**src/rtl/bit_stuff_serializer.sv**
```systemverilog
// ---------------------------------------------------------------------------
// bit_stuff_serializer
//
// Serializer that feeds the NRZI line encoder. Parallel words arrive over a
// valid/ready handshake and leave LSB-first, one bit per clock. After
// STUFF_LEN consecutive 1 data bits a single 0 is inserted so that the
// encoder is guaranteed to produce a line transition. The count of
// consecutive 1s carries across word boundaries, so a stuff bit can fall
// between two back-to-back words.
//
// Optional build macro:
//   BIT_STUFF_SYNC_EN - when defined, the first word accepted out of IDLE is
//                       preceded by the 8-bit sync pattern 0,0,0,0,0,0,0,1
//                       (never stuffed). Back-to-back words get no extra sync.
//
// Parameters:
//   DATA_W     width of each parallel input word (>= 2)
//   STUFF_LEN  number of consecutive data 1s that forces one stuffed 0
//
// Ports:
//   clock       system clock, rising-edge active
//   reset       asynchronous, active-low reset
//   data_in     parallel word, sampled when data_valid && data_ready
//   data_valid  upstream has a word available
//   data_ready  block accepts data_in this cycle (from registers only)
//   x           serial bit to the NRZI encoder (registered, idles at 1)
//   x_valid     x carries a data, stuff or sync bit (registered)
//   stuffed     x is an inserted stuff bit (registered)
//   busy        state machine is not idle
// ---------------------------------------------------------------------------
module bit_stuff_serializer #(
  parameter int DATA_W    = 8,
  parameter int STUFF_LEN = 6
) (
  input  logic              clock,
  input  logic              reset,
  input  logic [DATA_W-1:0] data_in,
  input  logic              data_valid,
  output logic              data_ready,
  output logic              x,
  output logic              x_valid,
  output logic              stuffed,
  output logic              busy
);

  localparam int CNT_W  = (DATA_W > 1) ? $clog2(DATA_W) : 1;
  // One spare count of headroom: after the sync pattern the run can start at 1.
  localparam int ONES_W = $clog2(STUFF_LEN + 2);

  localparam logic [CNT_W-1:0]  LAST_BIT = CNT_W'(DATA_W - 1);
  localparam logic [ONES_W-1:0] STUFF_AT = ONES_W'(STUFF_LEN);
  localparam logic [ONES_W-1:0] ONE_CNT  = ONES_W'(1);

`ifdef BIT_STUFF_SYNC_EN
  typedef enum logic [1:0] {
    IDLE  = 2'd0,
    SHIFT = 2'd1,
    STUFF = 2'd2,
    SYNC  = 2'd3
  } state_t;
`else
  typedef enum logic [1:0] {
    IDLE  = 2'd0,
    SHIFT = 2'd1,
    STUFF = 2'd2
  } state_t;
`endif

  state_t              state_reg, state_next;
  logic [DATA_W-1:0]   word_reg, word_next;       // bits not yet sent, at LSB
  logic [CNT_W-1:0]    bit_cnt_reg, bit_cnt_next; // index of data bit on x
  logic [ONES_W-1:0]   ones_cnt_reg, ones_cnt_next;
  logic                x_reg, x_next;
  logic                x_valid_reg, x_valid_next;
  logic                stuffed_reg, stuffed_next;
`ifdef BIT_STUFF_SYNC_EN
  logic [2:0]          sync_cnt_reg, sync_cnt_next; // index of sync bit on x
`endif

  logic accept;
  logic last_bit;
  logic stuff_due;
  logic load_word;   // put bit 0 of data_in on x next cycle
  logic next_bit;    // put the next bit of the current word on x next cycle

  assign accept    = data_valid && data_ready;
  assign last_bit  = (bit_cnt_reg == LAST_BIT);
  // >= rather than == keeps the machine safe if a run starts above the limit.
  assign stuff_due = (ones_cnt_reg >= STUFF_AT);

  assign busy    = (state_reg != IDLE);
  assign x       = x_reg;
  assign x_valid = x_valid_reg;
  assign stuffed = stuffed_reg;

  // Ready is derived from registered state only, never from data_valid, so
  // the upstream can hold its word without a combinational loop.
  always_comb begin
    data_ready = 1'b0;
    case (state_reg)
      IDLE:    data_ready = 1'b1;
      SHIFT:   data_ready = last_bit && !stuff_due;
      STUFF:   data_ready = last_bit;
      default: data_ready = 1'b0;
    endcase
  end

  // -------------------------------------------------------------------------
  // State register
  // -------------------------------------------------------------------------
  always_ff @(posedge clock or negedge reset) begin
    if (!reset) begin
      state_reg <= IDLE;
    end else begin
      state_reg <= state_next;
    end
  end

  // -------------------------------------------------------------------------
  // Next-state logic
  // -------------------------------------------------------------------------
  always_comb begin
    state_next = state_reg;
    case (state_reg)
      IDLE: begin
        if (accept) begin
`ifdef BIT_STUFF_SYNC_EN
          state_next = SYNC;
`else
          state_next = SHIFT;
`endif
        end
      end
      SHIFT: begin
        if (stuff_due) begin
          state_next = STUFF;
        end else if (!last_bit || accept) begin
          state_next = SHIFT;
        end else begin
          state_next = IDLE;
        end
      end
      STUFF: begin
        if (!last_bit || accept) begin
          state_next = SHIFT;
        end else begin
          state_next = IDLE;
        end
      end
`ifdef BIT_STUFF_SYNC_EN
      SYNC: begin
        if (sync_cnt_reg == 3'd7) begin
          state_next = SHIFT;
        end
      end
`endif
      default: state_next = IDLE;
    endcase
  end

  // -------------------------------------------------------------------------
  // Output / datapath logic: next values of the registered outputs
  // -------------------------------------------------------------------------
  always_comb begin
    word_next     = word_reg;
    bit_cnt_next  = '0;
    ones_cnt_next = '0;     // idle clears the run of 1s
    x_next        = 1'b1;   // idle line level
    x_valid_next  = 1'b0;
    stuffed_next  = 1'b0;
    load_word     = 1'b0;
    next_bit      = 1'b0;
`ifdef BIT_STUFF_SYNC_EN
    sync_cnt_next = '0;
`endif

    case (state_reg)
      IDLE: begin
`ifdef BIT_STUFF_SYNC_EN
        if (accept) begin
          // Hold the full word while the sync pattern goes out.
          word_next    = data_in;
          x_next       = 1'b0;
          x_valid_next = 1'b1;
        end
`else
        load_word = accept;
`endif
      end
      SHIFT: begin
        if (stuff_due) begin
          x_next       = 1'b0;
          x_valid_next = 1'b1;
          stuffed_next = 1'b1;
          bit_cnt_next = bit_cnt_reg;  // stuff belongs after this data bit
        end else if (!last_bit) begin
          next_bit = 1'b1;
        end else begin
          load_word = accept;
        end
      end
      STUFF: begin
        // ones_cnt_reg is zero here, so the run restarts from the next bit.
        if (!last_bit) begin
          next_bit = 1'b1;
        end else begin
          load_word = accept;
        end
      end
`ifdef BIT_STUFF_SYNC_EN
      SYNC: begin
        x_valid_next = 1'b1;
        if (sync_cnt_reg != 3'd7) begin
          sync_cnt_next = sync_cnt_reg + 3'd1;
          // Only the final sync bit is a 1; it seeds the run of 1s.
          x_next        = (sync_cnt_reg == 3'd6);
          ones_cnt_next = (sync_cnt_reg == 3'd6) ? ONE_CNT : '0;
        end else begin
          x_next        = word_reg[0];
          word_next     = word_reg >> 1;
          bit_cnt_next  = '0;
          ones_cnt_next = word_reg[0] ? (ones_cnt_reg + ONE_CNT) : '0;
        end
      end
`endif
      default: ;
    endcase

    if (load_word) begin
      x_next        = data_in[0];
      x_valid_next  = 1'b1;
      word_next     = data_in >> 1;
      bit_cnt_next  = '0;
      // Run of 1s continues across a back-to-back word boundary.
      ones_cnt_next = data_in[0] ? (ones_cnt_reg + ONE_CNT) : '0;
    end

    if (next_bit) begin
      x_next        = word_reg[0];
      x_valid_next  = 1'b1;
      word_next     = word_reg >> 1;
      bit_cnt_next  = bit_cnt_reg + CNT_W'(1);
      ones_cnt_next = word_reg[0] ? (ones_cnt_reg + ONE_CNT) : '0;
    end
  end

  // -------------------------------------------------------------------------
  // Datapath and output registers
  // -------------------------------------------------------------------------
  always_ff @(posedge clock or negedge reset) begin
    if (!reset) begin
      word_reg     <= '0;
      bit_cnt_reg  <= '0;
      ones_cnt_reg <= '0;
      x_reg        <= 1'b1;
      x_valid_reg  <= 1'b0;
      stuffed_reg  <= 1'b0;
`ifdef BIT_STUFF_SYNC_EN
      sync_cnt_reg <= '0;
`endif
    end else begin
      word_reg     <= word_next;
      bit_cnt_reg  <= bit_cnt_next;
      ones_cnt_reg <= ones_cnt_next;
      x_reg        <= x_next;
      x_valid_reg  <= x_valid_next;
      stuffed_reg  <= stuffed_next;
`ifdef BIT_STUFF_SYNC_EN
      sync_cnt_reg <= sync_cnt_next;
`endif
    end
  end

endmodule
```
**config.mk**
```make
export PLATFORM = ihp-sg13g2
export DESIGN_NAME = bit_stuff_serializer
export DESIGN_NICKNAME = d
export VERILOG_FILES = /design/src/rtl/bit_stuff_serializer.sv
export SDC_FILE = /design/constraint.sdc
export NUM_CORES = 1
export LEC_CHECK = 0
export BUFFER_PORTS_ARGS = -buffer_cell sg13g2_buf_4
export CORE_AREA = 22 22 85 88
export CTS_CLUSTER_SIZE = 8
export DETAILED_ROUTE_END_ITERATION = 16
export DIE_AREA = 0 0 107 110
export HOLD_SLACK_MARGIN = 0.15
export PLACE_DENSITY_LB_ADDON = 0.2
export SYNTH_ARGS = -nofsm -noshare
export SYNTH_HDL_FRONTEND = slang
export SYNTH_SLANG_ARGS = --single-unit
```
**constraint.sdc**
```tcl
create_clock -name clock -period 1.3 [get_ports clock]
set_input_delay 0.13 -clock clock [delete_from_list [all_inputs] [get_ports clock]]
set_output_delay 0.13 -clock clock [all_outputs]
set_load 0.01 [all_outputs]
```
==> results_dict.tcl, run 1 <==
set metrics [dict create \
    ys_seq_area_frac 0.5524 \
    grt_usage 0.03522 \
    drv_fanout 0 \
    cts.path.max_buffers 2 \
    cts_setup_buffers 0 \
    synth_area_per_cell_sq_um 16.99 \
    gp_congestion 0.4932 \
    dieArea_sq_um 11770 \
    ir_worst_vdd_mv 7.698 \
    synth_top_area_share 0.5524 \
    n_fill_cell 243 \
    finalWirelength_um 2626 \
    coreArea_sq_um 4041 \
    initial_core_util 0.3952 \
    min_path_type "in -> reg" \
    synth-compound-area-share 0.1442 \
    start_kind "flop" \
    powerDensity_nw_per_um2 1072 \
    slew_headroom 0.9158 \
    cp.required_ns 1.17 \
    vias 690 \
    grt_max_degree 9 \
    slowest_delay_ns 0.21 \
    drive_gt1_frac 0.1774 \
    finClkSkew_ns 0.008931 \
    synth_top_flop_cell "dfrbpq_1" \
    largest_reg_flops 7 \
    ios 16 \
    grt_pass1_wl_um 4485 \
    finalSetupViolCount 0 \
    clock_latency_ns 0.18 \
    tapCellCount 0 \
    cts_tree "built" \
    synthCells 94 \
    drt_iter0_drc 24 \
    yosysTopAreaCell "dfrbpq_1" \
    pre_cts_ws_ns 0.2001 \
    root_buffer "buf_2" \
    grt_pass1_vias 803 \
    via_per_inst 5.565 \
    diodes 0 \
    drc 0 \
    drt-pass1-iter-count 2 \
    seq_area_sq_um 881.8 \
    hpwl_um 2107 \
    wl_metal4_um 30 \
    worst_slack_ns 0.1711 \
    synth_nets 105 \
    ys_types 21 \
    finalMaxSlewViolations 0 \
    cts_resized 0 \
    clkSinkCount 18 \
    worst_setup_path_end_kind "output port" \
    min_period_ns 1.129 \
    rsz0062_at_grt "no" \
    cts_buffers 5 \
    synthSimpleGateAreaFrac 0.1625 \
    yosysWarnings 1 \
    htreeDepth 2 \
    nNetsFinal 135 \
    synth-xor-area-share 0.05455 \
    fin_setup_tns_ns 0 \
    muxShareOfSynthArea 0.01137 \
    clk_pin_slew_ns 0.06 \
    period_share 0.8684 \
    cpLargestDelayFamily "buffers and inverters" \
    crit_chain "a21o_1 > nand2_2 > buf_1 > inv_1 > nor2_1 > buf_4" \
    grt-ovfl-total 0 \
    hold_viol 0 \
    maxCapViolations 0 \
    antenna_found_initial 0 \
    ant_nets 0 \
    arrival_ns 1.00 \
    tightest_slew_ns 0.2110 \
    rows 17 \
    port_buffers 15 \
    synth_area_leaders "dfrbpq_1 (55%), o21ai_1 (7.4%), nand3_1 (5.1%)" \
    routed-wl-metal3_um 1263 \
    multi_input_area_sq_um 595.1 \
    path_class "reg -> out" \
    synth_commonest_cells "dfrbpq_1 (18), o21ai_1 (13), inv_1 (12)" \
    synth.most_common_cell "dfrbpq_1" \
    p_leak_nw 142.4 \
    synth_comb_area_leader "simple AND/OR/NAND/NOR gates" \
    die_w_um 107 \
    die_h_um 110 \
    crit_buf_inv 3 \
    outcome "completed" \
    area_growth_pct 21.14 \
    crit_fanout 6 \
    synth_seq_cells 18 \
    wl_metal2_um 1332 \
    utilization 0.4787 \
    wl_per_cell_um 21.18 \
    fmaxAchievable_mhz 885.8 \
    syn_area_sq_um 1597 \
    whs_ns 0.1779 \
    crit_slowest_cell "dfrbpq_1" \
]
[metal layers]
metal	track usage	part of all wire	vias up
Metal1	-	-	387
Metal2	0.08088	0.51	301
Metal3	0.06178	0.48	2
Metal4	0	0.011	0
Metal5	0	0	-
[logic make-up (layout without fill, tap and decap cells)]
family / Yosys count / in the layout
compound gates: 23 / 23
xor+xnor: 6 / 6
buf+inv: 16 / 46
mux: 1 / 1
flops: 18 / 18
simple gates: 30 / 30
[power breakdown]
| group | internal, W | total, W | switching [W] |
|---|---|---|---|
| clock network | 0.0000812 | 0.000202 | 0.000120 |
| logic | 0.000351 | 0.000707 | 0.000355 |
| registers | 0.00107 | 0.00117 | 0.0000943 |
| total | 0.00150 | 0.00207 | 0.000570 |
[worst paths after layout]
check / startpoint / end / slack, ns / cells after the start
max in group asynchronous: reset / bit_cnt_reg[2] / 0.52 / 3
min in group asynchronous: reset / word_reg[2] / 0.50 / 2
max: ones_cnt_reg[1] / data_ready / 0.17 / 6
max reg2reg: bit_cnt_reg[0] / ones_cnt_reg[2] / 0.17 / 6
min reg2reg: ones_cnt_reg[0] / ones_cnt_reg[0] / 0.30 / 1
min: data_in[3] / word_reg[2] / 0.18 / 3
[cells in the final DEF (no fill, tap or decap), types with 2 or more instances in the layout]
master / count
inv_1: 14
or2_1: 2
buf_2: 5
buf_4: 15
o21ai_1: 13
a22oi_1: 6
nand3_1: 9
dlygate4sd3_1: 3
xnor2_1: 2
nor2_1: 4
dfrbpq_1: 18
nand2b_1: 3
buf_1: 8
nand2_1: 7
xor2_1: 4
a21o_1: 3
[per-stage QoR]
| step | instances | total power (W) | area (sq um) |
|---|---|---|---|
| final | 124 | 0.002074 | 1934 |
| after floorplan | 94 | 0.001680 | 1597 |
| after detailed placement | 114 | 0.001887 | 1829 |
| after global placement | 114 | 0.001878 | 1829 |
| after CTS | 124 | 0.002093 | 1934 |
| after global routing | 124 | 0.002217 | 1934 |
[final cells by class]
type,count,area share
clock buffers,5,0.02345
clock inverters,2,0.005629
repair buffers,26,0.1679
inverters,13,0.03940
multi-input cells,60,0.3077
flip-flops and latches,18,0.4559
[repair_timing]
item | CTS | global route
setup endpoints to repair | 0 | 0
endpoints found under the hold margin | 4 | 0
hold buffers | 3 | 0
[worst min-delay path, stage by stage]
cell and delay [ns]:
buf_4 0.06, o21ai_1 0.09, a22oi_1 0.06
Note: power is estimated with default switching activity, not from simulation.
==> run 2: changes to the inputs <==
CELL_PAD_IN_SITES_DETAIL_PLACEMENT = 0   (was not set)
CELL_PAD_IN_SITES_GLOBAL_PLACEMENT = 2   (was not set)
CORE_AREA = not set   (was 22 22 85 88)
CORE_MARGIN = 22   (was not set)
CORE_UTILIZATION = 36   (was not set)
DIE_AREA = not set   (was 0 0 107 110)
PLACE_DENSITY_LB_ADDON = 0.1   (was 0.2)
==> results_dict.tcl, run 2 (same netlist as run 1, synthesis figures left out) <==
set metrics [dict create \
    cts_tree "built" \
    worst_slack_ns 0.09618 \
    period_share 0.9260 \
    coreArea_sq_um 4257 \
    crit_buf_inv 2 \
    drt-pass1-iter-count 3 \
    crit_fanout 5 \
    finalMaxSlewViolations 0 \
    drive_gt1_frac 0.2222 \
    hpwl_um 2078 \
    finalWirelength_um 2851 \
    largest_reg_flops 7 \
    crit_chain "nand3_1 > buf_2 > nand2_1 > nand4_1 > dlygate4sd3_1 > o21ai_1" \
    ant_nets 0 \
    nNetsFinal 137 \
    pre_cts_ws_ns 0.2085 \
    fmaxAchievable_mhz 830.7 \
    hold_viol 0 \
    worst_setup_path_end_kind "flop" \
    mostFrequentLayoutCell "buf_4" \
    die_w_um 110.6 \
    seq_area_sq_um 889.1 \
    grt_pass1_vias 769 \
    rows 17 \
    outcome "completed" \
    gp_congestion 0.4787 \
    grt_pass1_wl_um 4658 \
    finClkSkew_ns 0.007750 \
    port_buffers 15 \
    final_cell_mix "buf_4 (16), inv_1 (14), dfrbpq_1 (14), o21ai_1 (13), nand3_1 (9)" \
    ios 16 \
    clk_pin_slew_ns 0.06 \
    start_kind "flop" \
    area_growth_pct 24.20 \
    path_class "reg -> reg" \
    drv_fanout 0 \
    slew_headroom 0.9004 \
    cp.required_ns 1.37 \
    tightest_slew_ns 0.2496 \
    drc 0 \
    drt_iter0_drc 18 \
    slowest_delay_ns 0.40 \
    root_buffer "buf_2" \
    cts.path.max_buffers 2 \
    p_total_w 0.002108 \
    initial_core_util 0.3751 \
    design_area_sq_um 1983 \
    cpLargestDelayFamily "buffers and inverters" \
    grt_max_degree 9 \
    tapCellCount 0 \
    crit_slowest_cell "dlygate4sd3_1" \
    die_h_um 110.6 \
    dieArea_sq_um 12230 \
    cts_buffers 5 \
    htreeDepth 2 \
    postPlaceCellArea_sq_um 1822 \
    clock_latency_ns 0.19 \
    grt-ovfl-total 0 \
    min_period_ns 1.204 \
    clkSinkCount 18 \
    grt_usage 0.03608 \
    diodes 0 \
    finalSetupViolCount 0 \
    p_leak_nw 154.4 \
    ir_worst_vdd_mv 9.458 \
    antenna_found_initial 0 \
    via_per_inst 5.571 \
    n_fill_cell 254 \
    maxCapViolations 0 \
    vias 702 \
    multi_input_area_sq_um 595.1 \
    min_path_type "in -> reg" \
    powerDensity_nw_per_um2 1063 \
    arrival_ns 1.27 \
    wl_per_cell_um 22.63 \
]
==> run 2: layout make-up <==
class,count,area share
multi-input cells,60,0.3001
inverters,13,0.03843
clock inverters,2,0.005489
clock buffers,5,0.02287
repair buffers,28,0.1848
flip-flops and latches,18,0.4483
==> run 2: report_power, final <==
part / internal (W) / total, W / switching (W)
logic: 0.000365 / 0.000733 / 0.000368
registers: 0.00108 / 0.00116 / 0.0000820
clock network: 0.0000812 / 0.000213 / 0.000131
==> run 2: layer usage <==
layer   up-vias  wire (um)  GRT usage
Metal1      391          -          -
Metal2      311       1548    0.08544
Metal3        0       1303    0.06169
Metal4        0          0          0
Metal5        -          0          0
==> run 2: metrics by stage <==
stage	cells	TNS, ns	util	hold slack (ns)
floorplan	94	0	-	0.2270
global placement	113	0	0.4280	0.2720
detailed placement	113	0	0.4280	0.2716
CTS	124	0	0.4565	0.1511
global route	126	-0.001032	0.4659	0.1532
finish	126	0	0.4659	0.1612
==> run 2: path summary, 6_finish.rpt <==
| check | endpoint | cells past startpoint | startpoint | slack, ns |
|---|---|---|---|---|
| max reg2reg | word_reg[6] | 6 | bit_cnt_reg[1] | 0.1 |
| min reg2reg | ones_cnt_reg[0] | 1 | ones_cnt_reg[0] | 0.29 |
| min | word_reg[4] | 3 | data_in[5] | 0.16 |
| max in group asynchronous | word_reg[2] | 3 | reset | 0.50 |
| max | word_reg[6] | 6 | bit_cnt_reg[1] | 0.1 |
| min in group asynchronous | x_valid | 2 | reset | 0.49 |
==> run 2: worst min-delay path, cell delays in order <==
cell     delay [ns]
buf_4          0.06
o21ai_1        0.09
a22oi_1        0.05
==> run 2: timing repair <==
| item | in CTS | in global routing |
|---|---|---|
| setup buffers | 0 | 1 |
| endpoints found under the setup margin | 0 | 1 |
| gates resized for setup | 0 | 7 |
| hold buffers | 4 | 1 |
| hold endpoints to repair | 4 | 1 |
==> run 3: changes to the inputs <==
CORE_MARGIN = 17   (was 22)
SLEW_MARGIN = 20   (was not set)
==> results_dict.tcl, run 3 (same netlist as run 1, synthesis figures left out) <==
set metrics [dict create \
    outcome "completed" \
    grt-ovfl-total 0 \
    crit_fanout 7 \
    hold_buffers 6 \
    grt_pass1_vias 771 \
    root_buffer "buf_2" \
    period_share 0.8642 \
    hold-path-cell-count 3 \
    drt-pass1-iter-count 4 \
    die_w_um 100.6 \
    min_period_ns 1.124 \
    ios 16 \
    grt_max_degree 9 \
    largest_reg_flops 7 \
    cts.path.max_buffers 2 \
    port_buffers 15 \
    rows 17 \
    grt_pass1_wl_um 4464 \
    multi_input_area_sq_um 595.1 \
    nNetsFinal 138 \
    cpLargestDelayFamily "simple AND/OR/NAND/NOR gates" \
    n_fill_cell 257 \
    fin_setup_tns_ns 0 \
    hold_viol 0 \
    finalWirelength_um 2723 \
    slowest_delay_ns 0.27 \
    diodes 0 \
    fmaxAchievable_mhz 890.1 \
    gp_congestion 0.4686 \
    ant_nets 0 \
    min_path_type "in -> reg" \
    seq_area_sq_um 881.8 \
    rr_startpoint "bit_cnt_reg[0]" \
    clkSinkCount 18 \
    start_kind "flop" \
    cts_setup_buffers 0 \
    finClkSkew_ns 0.01270 \
    drive_gt1_frac 0.1732 \
    tightest_slew_ns 0.2520 \
    mostFrequentLayoutCell "dfrbpq_1" \
    clock_latency_ns 0.20 \
    cp.required_ns 1.37 \
    crit_buf_inv 2 \
    whs_ns 0.1659 \
    powerDensity_nw_per_um2 1052 \
    cts_tree "built" \
    routed-wl-metal3_um 1261 \
    drc 0 \
    hpwl_um 2064 \
    antenna_found_initial 0 \
    path_class "reg -> reg" \
    initial_core_util 0.3751 \
    wl_per_cell_um 21.44 \
    wl_metal4_um 7 \
    arrival_ns 1.20 \
    grt_usage 0.04288 \
    design_area_sq_um 1983 \
    vias 689 \
    crit_chain "nand3_1 > buf_1 > buf_1 > and3_1 > o21ai_1 > nor2_1" \
    ff2ff_path_depth 6 \
    clk_pin_slew_ns 0.07 \
    finalMaxSlewViolations 0 \
    postPlaceCellArea_sq_um 1829 \
    wl_metal2_um 1454 \
    final_cell_mix "dfrbpq_1 (18), buf_4 (15), inv_1 (14), o21ai_1 (13), nand3_1 (9)" \
    maxCapViolations 0 \
    via_per_inst 5.425 \
    reg2reg_to "ones_cnt_reg[2]" \
    worst_setup_path_end_kind "flop" \
    worst_path_most_repeated_cell "buf_1" \
    hp-start "data_in[4]" \
    tapCellCount 0 \
    cts_buffers 5 \
    finalSetupViolCount 0 \
    r2r_setup_slack_ns 0.18 \
    cts_resized 0 \
    p_leak_nw 154.3 \
    ir_worst_vdd_mv 4.803 \
    rsz0062_at_grt "no" \
    crit_slowest_cell "dfrbpq_1" \
    drt_iter0_drc 36 \
    area_growth_pct 24.20 \
    hold_end "word_reg[3]" \
    slew_headroom 0.8995 \
    dieArea_sq_um 10120 \
    coreArea_sq_um 4257 \
    p_total_w 0.002087 \
    die_h_um 100.6 \
    drv_fanout 0 \
    htreeDepth 2 \
]
==> run 3: worst max-delay path by stage <==
stage                        start              end  slack, ns  depth (start not counted)
finish              bit_cnt_reg[0]  ones_cnt_reg[2]       0.18                          6
global route        bit_cnt_reg[0]  ones_cnt_reg[2]       0.03                          6
CTS                 bit_cnt_reg[0]  ones_cnt_reg[2]       0.17                          6
detailed placement  bit_cnt_reg[0]  ones_cnt_reg[2]       0.19                          6
global placement      state_reg[0]      word_reg[4]       0.28                          5
floorplan           bit_cnt_reg[0]      word_reg[6]       0.41                          6
==> run 3: layout make-up <==
type                            instances  area share
Inverter                               13     0.03843
Multi-Input combinational cell         60      0.3001
Sequential cell                        18      0.4446
Timing Repair Buffer                   29      0.1885
Clock inverter                          2    0.005489
Clock buffer                            5     0.02287
==> run 3: tightest hold or removal path, delay by kind of cell <==
family | cells | cell delay [ns]
buffers and inverters | 1 | 0.06
AO/OA/AOI/OAI | 2 | 0.15
==> run 3: metrics by stage <==
stage / utilization / worst slack [ns] / instances
floorplan: - / 0.4124 / 94
global placement: 0.4297 / 0.2802 / 114
detailed placement: 0.4297 / 0.1915 / 114
CTS: 0.4659 / 0.1656 / 127
global route: 0.4659 / 0.02833 / 127
finish: 0.4659 / 0.1765 / 127
==> run 3: per-layer routing <==
metal   up-vias  part of all wire  global-route usage
Metal4        0            0.0026                   0
Metal1      391                 -                   -
Metal3        2              0.46             0.07545
Metal5        -                 0                   0
Metal2      296              0.53             0.09865
==> run 3: where the power goes <==
part	total, W	switching [W]	internal, W
Sequential	0.00117	0.0000947	0.00107
Combinational	0.000714	0.000359	0.000356
Clock	0.000208	0.000126	0.0000811
Total	0.00209	0.000580	0.00151
